===== src/rtl/gpr_wb_sched_pkg.sv =====
// Shared register-file geometry, scheduler state encoding and write-port record.
// Latency: none (declarations only).
// Backpressure: not applicable.
package gpr_wb_sched_pkg;

    localparam int GPR_COUNT  = 32;
    localparam int GPR_SEL_W  = 5;
    localparam int GPR_W      = 32;

    // Zero-fill writes two registers per cycle.
    localparam int FILL_STEPS = GPR_COUNT / 2;
    localparam int FILL_W     = $clog2(FILL_STEPS);

    typedef enum logic {
        WBS_INIT = 1'b0,
        WBS_RUN  = 1'b1
    } wbs_state_e;

    typedef struct packed {
        logic                 en;
        logic [GPR_SEL_W-1:0] sel;
        logic [GPR_W-1:0]     val;
    } wr_port_t;

    // Register written by a fill step: even one on port A, odd one on port B.
    function automatic logic [GPR_SEL_W-1:0] fill_sel(input logic [FILL_W-1:0] step,
                                                      input logic              odd);
        return {step, odd};
    endfunction

endpackage


===== src/rtl/gpr_wb_rr_pick.sv =====
// Rotate-priority picker: first valid, unmasked index at or after start, modulo NREQ.
// Latency: purely combinational.
// Backpressure: none; caller decides what to do with the pick.
module gpr_wb_rr_pick #(
    parameter int NREQ  = 4,
    parameter int IDX_W = 2
) (
    input  logic [NREQ-1:0]  valid,
    input  logic [NREQ-1:0]  mask,
    input  logic [IDX_W-1:0] start,
    output logic             found,
    output logic [IDX_W-1:0] idx
);

    // Walk the requesters once, beginning at start and wrapping; keep the first hit.
    always_comb begin
        int pos;
        found = 1'b0;
        idx   = '0;
        pos   = 0;
        for (int off = 0; off < NREQ; off++) begin
            pos = int'(start) + off;
            if (pos >= NREQ) begin
                pos = pos - NREQ;
            end
            if (!found && valid[pos] && !mask[pos]) begin
                found = 1'b1;
                idx   = IDX_W'(pos);
            end
        end
    end

endmodule


===== src/rtl/gpr_wb_sched.sv =====
// Writeback scheduler: zero-fills the GPR file after reset, then grants up to two
// non-conflicting requesters per cycle (round-robin) onto write ports A and B.
// Latency: accept in cycle N -> port outputs registered at end of N, write lands end of N+1.
// Backpressure: req_ready is combinational from req_valid; deferred requesters hold and retry.
module gpr_wb_sched
    import gpr_wb_sched_pkg::*;
#(
    parameter int NREQ = 4
) (
    input  logic                      clk,
    input  logic                      reset,
    input  logic [NREQ-1:0]           req_valid,
    input  logic [GPR_SEL_W*NREQ-1:0] req_reg,
    input  logic [GPR_W*NREQ-1:0]     req_val,
    output logic [NREQ-1:0]           req_ready,
    output logic                      write_a_en,
    output logic [GPR_SEL_W-1:0]      write_a_select,
    output logic [GPR_W-1:0]          write_a_val,
    output logic                      write_b_en,
    output logic [GPR_SEL_W-1:0]      write_b_select,
    output logic [GPR_W-1:0]          write_b_val,
    output logic                      init_done
);

    localparam int IDX_W = (NREQ > 1) ? $clog2(NREQ) : 1;

    wbs_state_e           state_q;
    wbs_state_e           state_d;
    logic [FILL_W-1:0]    fill_q;
    logic [IDX_W-1:0]     rr_ptr_q;
    logic [IDX_W-1:0]     rr_next;
    logic [IDX_W-1:0]     last_idx;

    wr_port_t             port_a_q;
    wr_port_t             port_b_q;
    wr_port_t             port_a_d;
    wr_port_t             port_b_d;

    logic                 g0_found;
    logic [IDX_W-1:0]     g0_idx;
    logic                 g1_found;
    logic [IDX_W-1:0]     g1_idx;
    logic [GPR_SEL_W-1:0] g0_reg;
    logic [GPR_W-1:0]     g0_val;
    logic [GPR_SEL_W-1:0] g1_reg;
    logic [GPR_W-1:0]     g1_val;
    logic [NREQ-1:0]      mask0;
    logic [NREQ-1:0]      mask1;

    // ------------------------------------------------------------------
    // Arbitration: G0 is the first valid requester from rr_ptr; G1 is the
    // next one that targets a different register than G0.
    // ------------------------------------------------------------------
    assign mask0 = '0;

    gpr_wb_rr_pick #(.NREQ(NREQ), .IDX_W(IDX_W)) u_pick_g0 (
        .valid (req_valid),
        .mask  (mask0),
        .start (rr_ptr_q),
        .found (g0_found),
        .idx   (g0_idx)
    );

    assign g0_reg = req_reg[int'(g0_idx)*GPR_SEL_W +: GPR_SEL_W];
    assign g0_val = req_val[int'(g0_idx)*GPR_W +: GPR_W];

    // Exclude G0 itself and anyone writing G0's register, so one register never hits both ports.
    always_comb begin
        mask1 = '0;
        for (int i = 0; i < NREQ; i++) begin
            mask1[i] = (IDX_W'(i) == g0_idx) ||
                       (req_reg[i*GPR_SEL_W +: GPR_SEL_W] == g0_reg);
        end
    end

    gpr_wb_rr_pick #(.NREQ(NREQ), .IDX_W(IDX_W)) u_pick_g1 (
        .valid (req_valid),
        .mask  (mask1),
        .start (rr_ptr_q),
        .found (g1_found),
        .idx   (g1_idx)
    );

    assign g1_reg = req_reg[int'(g1_idx)*GPR_SEL_W +: GPR_SEL_W];
    assign g1_val = req_val[int'(g1_idx)*GPR_W +: GPR_W];

    // Pointer moves just past the last requester granted this cycle.
    always_comb begin
        last_idx = g1_found ? g1_idx : g0_idx;
        rr_next  = (last_idx == IDX_W'(NREQ - 1)) ? '0 : last_idx + IDX_W'(1);
    end

    // ------------------------------------------------------------------
    // FSM
    // ------------------------------------------------------------------

    // State register.
    always_ff @(posedge clk or negedge reset) begin
        if (!reset) begin
            state_q <= WBS_INIT;
        end else begin
            state_q <= state_d;
        end
    end

    // Next state: leave INIT once the last fill pair has been presented.
    always_comb begin
        state_d = state_q;
        case (state_q)
            WBS_INIT: if (fill_q == FILL_W'(FILL_STEPS - 1)) state_d = WBS_RUN;
            WBS_RUN:  state_d = WBS_RUN;
            default:  state_d = WBS_INIT;
        endcase
    end

    // Outputs: fill pair in INIT, granted requesters in RUN; idle ports keep select/val.
    always_comb begin
        port_a_d    = port_a_q;
        port_b_d    = port_b_q;
        port_a_d.en = 1'b0;
        port_b_d.en = 1'b0;
        req_ready   = '0;
        case (state_q)
            WBS_INIT: begin
                port_a_d.en  = 1'b1;
                port_a_d.sel = fill_sel(fill_q, 1'b0);
                port_a_d.val = '0;
                port_b_d.en  = 1'b1;
                port_b_d.sel = fill_sel(fill_q, 1'b1);
                port_b_d.val = '0;
            end
            WBS_RUN: begin
                if (g0_found) begin
                    port_a_d.en       = 1'b1;
                    port_a_d.sel      = g0_reg;
                    port_a_d.val      = g0_val;
                    req_ready[g0_idx] = 1'b1;
                end
                if (g1_found) begin
                    port_b_d.en       = 1'b1;
                    port_b_d.sel      = g1_reg;
                    port_b_d.val      = g1_val;
                    req_ready[g1_idx] = 1'b1;
                end
            end
            default: ;
        endcase
    end

    // ------------------------------------------------------------------
    // Sequential state
    // ------------------------------------------------------------------

    // Fill step counter; wraps to zero as INIT finishes and stays there in RUN.
    always_ff @(posedge clk or negedge reset) begin
        if (!reset) begin
            fill_q <= '0;
        end else if (state_q == WBS_INIT) begin
            fill_q <= fill_q + FILL_W'(1);
        end
    end

    // Round-robin pointer; only advances when something was granted.
    always_ff @(posedge clk or negedge reset) begin
        if (!reset) begin
            rr_ptr_q <= '0;
        end else if (state_q == WBS_RUN && g0_found) begin
            rr_ptr_q <= rr_next;
        end
    end

    // Registered write ports; reset drops any in-flight write immediately.
    always_ff @(posedge clk or negedge reset) begin
        if (!reset) begin
            port_a_q <= '0;
            port_b_q <= '0;
        end else begin
            port_a_q <= port_a_d;
            port_b_q <= port_b_d;
        end
    end

    assign write_a_en     = port_a_q.en;
    assign write_a_select = port_a_q.sel;
    assign write_a_val    = port_a_q.val;
    assign write_b_en     = port_b_q.en;
    assign write_b_select = port_b_q.sel;
    assign write_b_val    = port_b_q.val;
    assign init_done      = (state_q == WBS_RUN);

endmodule


===== config.mk =====
export PLATFORM = asap7
export DESIGN_NAME = gpr_wb_sched
export DESIGN_NICKNAME = d
export VERILOG_FILES = /design/src/rtl/gpr_wb_sched_pkg.sv /design/src/rtl/gpr_wb_rr_pick.sv /design/src/rtl/gpr_wb_sched.sv
export SDC_FILE = /design/constraint.sdc
export NUM_CORES = 1
export LEC_CHECK = 0
export BUFFER_PORTS_ARGS = -buffer_cell BUFx4_ASAP7_75t_R
export CORE_ASPECT_RATIO = 1.5
export CORE_MARGIN = 2
export CORE_UTILIZATION = 56
export CORNER = TC
export CTS_CLUSTER_DIAMETER = 50
export DETAILED_ROUTE_END_ITERATION = 8
export PLACE_DENSITY = 0.93
export SLEW_MARGIN = 20
export SYNTH_ARGS = -nofsm -noshare
export SYNTH_HDL_FRONTEND = slang
export SYNTH_SLANG_ARGS = --single-unit

===== constraint.sdc =====
# times in ps, capacitances in fF
create_clock -name clk -period 770 [get_ports clk]
set_clock_uncertainty 20 [all_clocks]
set_input_delay 77 -clock clk [delete_from_list [all_inputs] [get_ports clk]]
set_output_delay 77 -clock clk [all_outputs]
set_load 5 [all_outputs]

Yosys cells after proc, flatten, opt, wreduce, memory -nomap -nowiden --
Index checks and enable logic that the tools add are counted.
Cells by class: add/subtract/negate cells 9, $mul 2, div/mod/pow operators 0, order comparisons 12, equal/unequal tests 11, shifts and indexed selects 4, multiplexer cells 72, bitwise gates (word level) 2, reduce and logical (&&, ||, !) cells 36
Operators by type and width (number):
- variable part select 128 x 8 -> 32 bit | 2
- one-hot mux 38 bit (2 select lines) | 2
- < comparator 32 x 4 -> 1 bit (second input constant) | 4
- two-way mux 32 bit | 4
- greater-or-equal comparator 32 x 4 -> 1 bit (second input constant) | 3
- subtractor 32 x 4 -> 32 bit (second input constant) | 3
- two-way mux 38 bit | 2
- variable part select 20 x 6 -> 5 bit | 2
- two-way mux 1 bit | 35
- binary-select mux 1 bit (select 2 bit) | 12
- equality test 5 bit | 4
- two-way mux 2 bit | 10
- logical AND 1 bit | 17
- two-way mux 4 bit | 4
- zero test 1 bit | 14
- multiplier 2 x 3 -> 5 bit (second input constant) | 2
- adder 2 x 2 -> 3 bit (second input constant) | 2
- < comparator 2 x 3 -> 1 bit (second input constant) | 2
- adder 4 x 1 -> 4 bit (second input constant) | 1
- demux 1 bit (select 2 bit) | 2
- equality test 2 bit (first input constant) | 2
- equality test 4 bit (second input constant) | 1
- greater-or-equal comparator 2 x 1 -> 1 bit (second input constant) | 2
- logical OR 1 bit | 4
- other kinds (11) | 12
Storage, ports and cells: flip-flop bits (word level) 83, latch bits 0, bits in writable memories 0, ROM bits 0, input port bits 154, output and inout bits 81, word-level logic and storage cells 157, memories 0

Logic depth before layout (Yosys ltp) --
Gate-level depths: netlist (run 1).
depth in word-level cells 49, mapped depth 19, depth with buffers taken out 12

Cells and area by module --
Synthesis (run 1) repeated with hierarchy kept, for this count alone.
Unflattened totals: cells, all modules 954, area total of the unflattened synthesis 110.925 µm²
By module, submodules not included:
- gpr_wb_sched | instances 1, cells each 912, area an instance 106.959 µm², sequential area each 31.464 µm²
- gpr_wb_rr_pick | instances 2, cells each 21, area an instance 1.983 µm², sequential area each 0.000 µm²

Worst setup path before layout (run 1) --
OpenSTA, ideal clock, no wires.
path type register -> output, start point register rr_ptr_q[1], end point output port req_ready[0], arrival 566.2 ps, required time 673.0 ps, slack 106.8 ps, cell stages (with the launch flop) 17, path buffers 4, cell sequence DFFASRHQNx1 -> INVx2 -> BUFx6f -> AO21x2 -> AOI211x1 -> BUFx3 -> OA211x2 -> AOI211x1 -> NAND2x1 -> OR4x2 -> AO31x2 -> AND3x1 -> BUFx6f -> OR3x2 -> BUFx6f -> OR3x1 -> AOI21x1
On the way: word-level cells in the longest chain between the ends 49, elaborated cells between the ends (all ways) 124, classes of those cells add/sub: 7; mul: 1; order compare: 8; eq/ne: 7; shift: 1; mux: 64; bitwise: 1; reduce/logical: 35
Ends and longest elaborated chain:
- from (decl) | RTL line gpr_wb_sched.sv:30 | logic [IDX_W-1:0] rr_ptr_q;
- from (signal assigned) | RTL line gpr_wb_sched.sv:168 | rr_ptr_q <= rr_next;
- parallel branches: the longest is 47 deep, another holds subtractor 32 x 4 -> 32 bit
- two-way mux 4 bit * | RTL line gpr_wb_sched.sv:139 | if (g1_found) begin
- two-way mux 4 bit * | RTL line gpr_wb_sched.sv:123 | case (state_q)
- to (decl) | RTL line gpr_wb_sched.sv:15 | output logic [NREQ-1:0] req_ready,
Mark *: on every way between the ends. The select of a mux whose other input is x is not followed.

Worst setup path in the final report (run 1) --
start point register rr_ptr_q[1], end point output port req_ready[2]
Same word-level chain as after synthesis.

==> results of run 1 <==
[flip-flops by register name, summed over array words and instances, names as in the netlist]
signal          cells
write_a_en          1
init_done           1
fill_q              4
write_b_val        32
write_b_en          1
write_a_val        32
write_a_select      5
write_b_select      5
rr_ptr_q            2
[placed cells by master (no fill, tap or decap), drive strengths merged]
cell type,instances
OA211,17
AO22,4
AO32,40
INV,115
AND2,177
OR3,88
AO211,8
AOI221,1
DFFASRHQN,83
AND3,21
OAI22,1
OA21,49
OR2,3
BUF,281
AOI22,1
NAND2,28
AND5,4
AO221,37
TIEHI,83
XNOR2,5
AOI211,14
OA31,48
AO21,58
OAI21,4
OR5,6
OR4,17
AND4,91
AO31,3
NOR3,4
NOR2,11
AOI21,8
NAND3,6
OA33,1
XOR2,2
[worst register-to-register path: stages, from the launching register on]
cell and delay [ps]:
DFFASRHQNx1 59, BUFx3 36, AND2x2 38, AO21x2 29
AOI211x1 17, BUFx8 42, AND3x1 46, AOI211x1 18
AO32x1 46, OR4x2 53, AO31x2 39, NAND3x1 29
BUFx3 79, AND4x1 75, OA31x2 28, OA31x2 27
[repair_timing]
item / 4_1_cts / 5_1_grt
cloned: 1 / 1
setup endpoints to repair: 4 / 2
setup buffers: 7 / 4
pin swaps: 2 / 2
resized for setup: 3 / 2
[worst max path at each step]
stage | slack, ps | end | from | cells after the start
floorplan | 107 | req_ready[0] | rr_ptr_q[1] | 16
global route | 4 | req_ready[0] | rr_ptr_q[1] | 15
detailed placement | 41 | req_ready[0] | req_valid[0] | 14
CTS | 14 | req_ready[0] | rr_ptr_q[1] | 14
global placement | 47 | req_ready[0] | req_valid[0] | 14
finish | 21 | req_ready[2] | rr_ptr_q[1] | 15
[power by group]
| group | switching [mW] | internal (mW) | total (mW) |
|---|---|---|---|
| Clock | 0.0471 | 0.0351 | 0.0822 |
| Sequential | 0.0203 | 0.229 | 0.249 |
| Combinational | 0.740 | 0.669 | 1.41 |
[metrics by stage]
stage / hold WS (ps) / cell area (um^2) / std cells / utilization
global placement: 47.7 / 154 / 1424 / 0.678
CTS: 26.9 / 156 / 1448 / 0.689
detailed placement: 48.2 / 154 / 1424 / 0.678
floorplan: 35.8 / 133 / 1142 / -
global route: 22.6 / 157 / 1455 / 0.692
finish: 19.3 / 157 / 1455 / 0.692
[cell type report]
class | count | share of cell area
clock buffer | 13 | 0.00918
clock inverter | 3 | 0.00158
inverter | 112 | 0.0314
multi-input combinational | 757 | 0.536
sequential | 83 | 0.200
tap | 136 | 0.0252
tie | 83 | 0.0231
timing repair buffer | 268 | 0.173
[kinds of logic after synthesis]
logic type / Yosys count / synth area share
xor gates and xnor gates: 7 / 0.00865
DFF: 83 / 0.242
other: 1 / 0.000337
buffers and inverters: 221 / 0.110
AOI/OAI and AO/OA: 293 / 0.309
and+or+nand+nor: 455 / 0.330
[layer usage]
metal  up-vias  part of all wire  track usage
M6           2           0.00024     0.000336
M3        1469              0.50        0.274
M4         219              0.17       0.0327
M7           -            0.0014      0.00181
M2        6288              0.27        0.267
M1        4302                 -            -
M5           6             0.069       0.0557
[cell usage after synthesis, types with 2 or more instances]
cell type	number	area, um^2
NOR3x1	4	0.642
OA21x2	48	4.90
AO22x1	4	0.525
AOI21x1	8	0.933
OA211x2	17	1.98
INVx1	109	4.77
AO31x2	3	0.700
AND5x1	3	0.350
NOR2x1	11	0.962
OR3x1	85	7.44
AND2x2	176	15.4
OR4x1	16	1.63
BUFx3	20	1.75
AOI211x1	14	2.45
AO32x1	40	4.67
BUFx4f	5	0.583
AND4x1	90	9.19
OR3x2	2	0.204
XOR2x2	2	0.321
AO211x2	8	1.87
AO221x1	37	5.39
OR5x1	5	0.583
AO21x1	57	4.99
OAI21x1	4	0.467
OR2x2	3	0.262
BUFx6f	12	1.75
NAND3x1	6	0.962
NAND2x1	27	2.36
XNOR2x2	5	0.802
BUFx2	72	5.25
OA31x2	48	10.5
AND3x1	21	1.84
INVx2	3	0.175
DFFASRHQNx1	83	31.5
==> qor.yml, run 1 <==
floorplanning:
  io-pin-count: 235
  start_util: 0.572
  std_cell_rows: 68
  coreArea_um2: 227
  die_y_um: 22.6
  die_x_um: 16.4
  dieArea_um2: 372
clock_network:
  cts_buffer_depth: 2
  numCtsBuffers: 9
  cts_hold_buf: 0
  cts.clk_slew.worst_paths_ps: 27
  cts.sinks: 83
  clk_latency_ps: 67
  cts_tree: "built"
  cts_root_buffer: "BUFx4"
  htree_levels: 3
logic_synthesis:
  ys_ff_latch: 83
  synth.avg_cell_area_um2: 0.122
  synth-main-ff-cell: "DFFASRHQNx1"
  syn_area_um2: 130
  postSynthCellCount: 1060
  synth_warnings: 1
  synth.yosys.seq_area_share: 0.242
  synth_cell_types: 46
  ys_async_sr_fraction: 1.00
sta:
  setup_tns_ps: 0
  hold_viol: 0
  period_needed_ps: 749
  slew_violations: 0
  rsz0062_at_grt: "false"
  setup_violations: 0
  max_freq_mhz: 1330
  max_slew.worst_pin.slew_ps: 237
  relSlewSlack: 0.259
  period_share: 0.973
  setup_slack_ps: 20.5
placed_design:
  dp_slack_ps: 40.7
  hpwl_mm: 3.00
  place.port_buffers: 234
  gp_congestion: 0.582
critical_path:
  worst_r2r_endpoint: "write_b_select[3]"
  required_ps: 673
  rr_worst_depth: 15
  path_buf_inv: 3
  r2r_setup_slack_ps: 72
  r2r-start: "rr_ptr_q[1]"
  crit_chain: "BUFx3, AND2x2, AO21x2, AOI211x1, BUFx8, OA33x2, AND5x1, NAND2x1, OR5x2, OA21x2, AO21x2, AND3x1, AND2x2, OA21x2, BUFx4"
  cp_max_fo: 60
  critPathKind: "flop to output pin"
  path_delay_family: "simple AND/OR/NAND/NOR gates"
  cp-start-kind: "flop"
  cpMaxStageDelayCell: "OR5x2"
  critPathMaxStageDelay_ps: 62
  cp-end-kind: "output pin"
  cp.arrival_ps: 652
status:
  status: "finished clean"
finish:
  area_growth_pct: 21.1
  final_nets: 1468
  nFillCells: 1140
  antenna_cells: 0
  regArea_um2: 31.5
  drive_above_1_share: 0.464
  multi_input_area_um2: 84.3
grt:
  grt_pass1_vias: 10900
  gr-usage-all-layers: 0.130
  grt_pass1_wl_mm: 6.13
  grt_max_degree: 84
  grt-ovfl-total: 0
route:
  wl_m2_mm: 1.12
  drt-pass1-iter-count: 4
  drc: 0
  drt_iter0_drc: 440
  via_count: 12300
  dr_wl_m3_mm: 2.08
  totalWireLength_mm: 4.19
  wl_per_cell_um: 2.88
  vias_per_cell: 8.44
  ant_nets: 0
  wl_m4_um: 692
pwr:
  p_total_mw: 1.74
  irDropWorstVdd_v: 0.00501
  p_leak_nw: 118
  pwr_density_cell_nw_per_um2: 11100
min_path:
  hold_path_class: "input pin to asynchronous set/reset pin"
job:
  max_cap_viol_count: 0
Power figures use the tool's default switching activity.
==> run 2: changes to the inputs <==
Settings changed: GPL_ROUTABILITY_DRIVEN set to 0, PLACE_DENSITY 0.93 to 0.91.
==> run 2 against run 1 <==
Fmax down 1.1%; sequential share of layout area decreased by 0.12 points; sequential power about the same; final area rose by 0.58%; power about the same; non-clock buffer count up 6; combinational power about the same; global-route usage fell by 0.12 points; clock power decreased by 3.5%; worst hold slack gained 7.2 ps; utilization up 0.40 points; highest routed layer unchanged; via count is essentially flat.
==> qor.yml, run 2 (synthesized netlist as in run 1, its figures left out) <==
status:
  status: "finished clean"
finish:
  antenna_cells: 0  # unchanged
  layout.cells.non_filler: 1461  # +0.41%
  final_nets: 1475  # +0.48%
  postLayoutCoreUtil: 0.696  # +0.00404
  drive_above_1_share: 0.467  # +0.00318
  area_growth_pct: 21.8
  layout_common_cells: "242 x BUFx4, 176 x AND2x2, 109 x INVx1, 90 x AND4x1, 84 x OR3x1"
  mostFrequentLayoutCell: "BUFx4"
critical_path:
  rr_worst_depth: 16  # +1
  cp-start-kind: "flop"
  cp-end-kind: "output pin"
  cp_max_fo: 33  # -45%
  critPathKind: "flop to output pin"
  cp.arrival_ps: 660  # +8 ps
  required_ps: 673  # about the same
placed_design:
  hpwl_mm: 2.96  # -1.2%
  place_inst: 1425  # +0.070%
  place.port_buffers: 234  # unchanged
sta:
  hold_slack_ps: 26.5  # +7.18 ps
  slew_violations: 0  # unchanged
  max_freq_mhz: 1320  # -1.1%
  rsz0062_at_grt: "false"
  hold_viol: 0  # unchanged
  setup_tns_ps: 0  # unchanged
  period_needed_ps: 757  # +7.95 ps
  period_share: 0.984  # +0.0103
  setup_violations: 0  # unchanged
  relSlewSlack: 0.306  # +0.0474
  max_slew.worst_pin.slew_ps: 222  # -15.2 ps
route:
  drc: 0  # unchanged
  drt-pass1-iter-count: 6  # +2
  vias_per_cell: 8.40  # -0.47%
  via_count: 12300  # -0.057%
  wl_per_cell_um: 2.86  # -0.67%
  totalWireLength_mm: 4.18  # -0.26%
  drt_iter0_drc: 443  # +0.68%
  ant_nets: 0  # unchanged
clock_network:
  cts_tree: "built"
  cts.clk_slew.worst_paths_ps: 26  # about the same
  cts.sinks: 83  # unchanged
  cts_root_buffer: "BUFx4"
  cts_buffer_depth: 2  # unchanged
  numCtsBuffers: 9  # unchanged
  clk_latency_ps: 66  # about the same
  htree_levels: 3  # unchanged
floorplanning:
  start_util: 0.572  # unchanged
  die_y_um: 22.6  # unchanged
  dieArea_um2: 372  # unchanged
  io-pin-count: 235  # unchanged
  std_cell_rows: 68  # unchanged
  coreArea_um2: 227  # unchanged
  die_x_um: 16.4  # unchanged
grt:
  grt_pass1_wl_mm: 6.02  # -1.7%
  grt-ovfl-total: 0  # unchanged
  gr-usage-all-layers: 0.129  # -0.00123
  grt_max_degree: 84  # unchanged
  grt_pass1_vias: 10600  # -2.7%
pwr:
  p_sw_frac: 0.462  # -0.00226
  p_leak_nw: 119  # +0.89%
  p_total_mw: 1.74  # about the same
  p_int_mw: 0.938  # +0.51%
  switchingPower_mw: 0.804  # -0.40%
  p_seq_frac: 0.144  # about the same
  pwr_density_cell_nw_per_um2: 11000  # -0.49%
  pwr-share-comb: 0.811  # about the same
  pwr-share-clk: 0.046  # about the same
  irDropWorstVdd_v: 0.00322  # -36%
min_path:
  hold_path_class: "input pin to asynchronous set/reset pin"
job:
  max_cap_viol_count: 0  # unchanged
[run 2: cell types whose count changed in the layout (fill, tap and decap cells not counted), sizes merged]
cell,previous run,this run
AO211,8,9
INV,115,113
OR3,88,89
BUF,281,288
OA21,49,48
[run 2: per-layer routing]
layer | vias to the layer above | track usage | wire, um
M1 | 4318 | - | -
M2 | 6361 | 0.267 | 1150
M3 | 1392 | 0.268 | 2060
M4 | 202 | 0.0390 | 695
M5 | 4 | 0.0503 | 264
M6 | 2 | 0.00151 | 5
M7 | - | 0.000302 | 1
[run 2: through the flow]
stage / instance area [um^2] / setup slack [ps]
after floorplan: 133 / 107
after global placement: 154 / 34.9
after detailed placement: 154 / 29.5
after CTS: 157 / 5.19
after global routing: 158 / 1.22
final: 158 / 12.6
[run 2: final timing paths]
check | startpoint | end | slack (ps)
setup / recovery | rr_ptr_q[1] | req_ready[2] | 13
hold / removal | reset | write_a_val[8] | 26
setup reg to reg | rr_ptr_q[1] | write_b_val[25] | 72
hold reg to reg | write_a_val[11] | write_a_val[11] | 47
max in group asynchronous | reset | write_b_val[27] | 649
min in group clk | req_val[110] | write_b_val[14] | 40
[run 2: repair_timing]
| action | in CTS | in global routing |
|---|---|---|
| pin swaps | 4 | 4 |
| cloned | 2 | 1 |
| setup buffers | 8 | 8 |
| setup endpoints to repair | 4 | 4 |
| hold buffers | 0 | 0 |
| resized for setup | 5 | 7 |
[run 2: power by group through the flow]
| stage | Clock (mW) | Sequential [mW] | Combinational [mW] |
|---|---|---|---|
| finish | 0.0793 | 0.251 | 1.41 |
| global route | 0.0829 | 0.254 | 1.45 |
| CTS | 0.0791 | 0.251 | 1.38 |
| detailed placement | 0 | 0.255 | 1.36 |
| global placement | 0 | 0.254 | 1.35 |
| floorplan | 0 | 0.251 | 1.17 |
[run 2: area by class of cell]
class	count	area [um^2]
tie	83	3.63
inverter	112	4.96
clock buffer	14	1.52
tap	136	3.97
timing repair buffer	274	28.0
sequential	83	31.5
clock inverter	1	0.0875
multi-input combinational	758	84.5
fill	1137	68.9
[run 2: critical path, stage by stage (launching register included)]
cell and delay (ps):
DFFASRHQNx1 82, BUFx6f 31, NAND2x2 15, AOI21x1 24, AOI211x1 24, BUFx6f 25, BUFx6f 28, OA33x2 37
AND5x1 51, NAND2x1 13, OR5x2 63, OA21x2 35, AO21x2 33, AND3x1 32, AND2x2 31, OA21x2 24
BUFx4 31
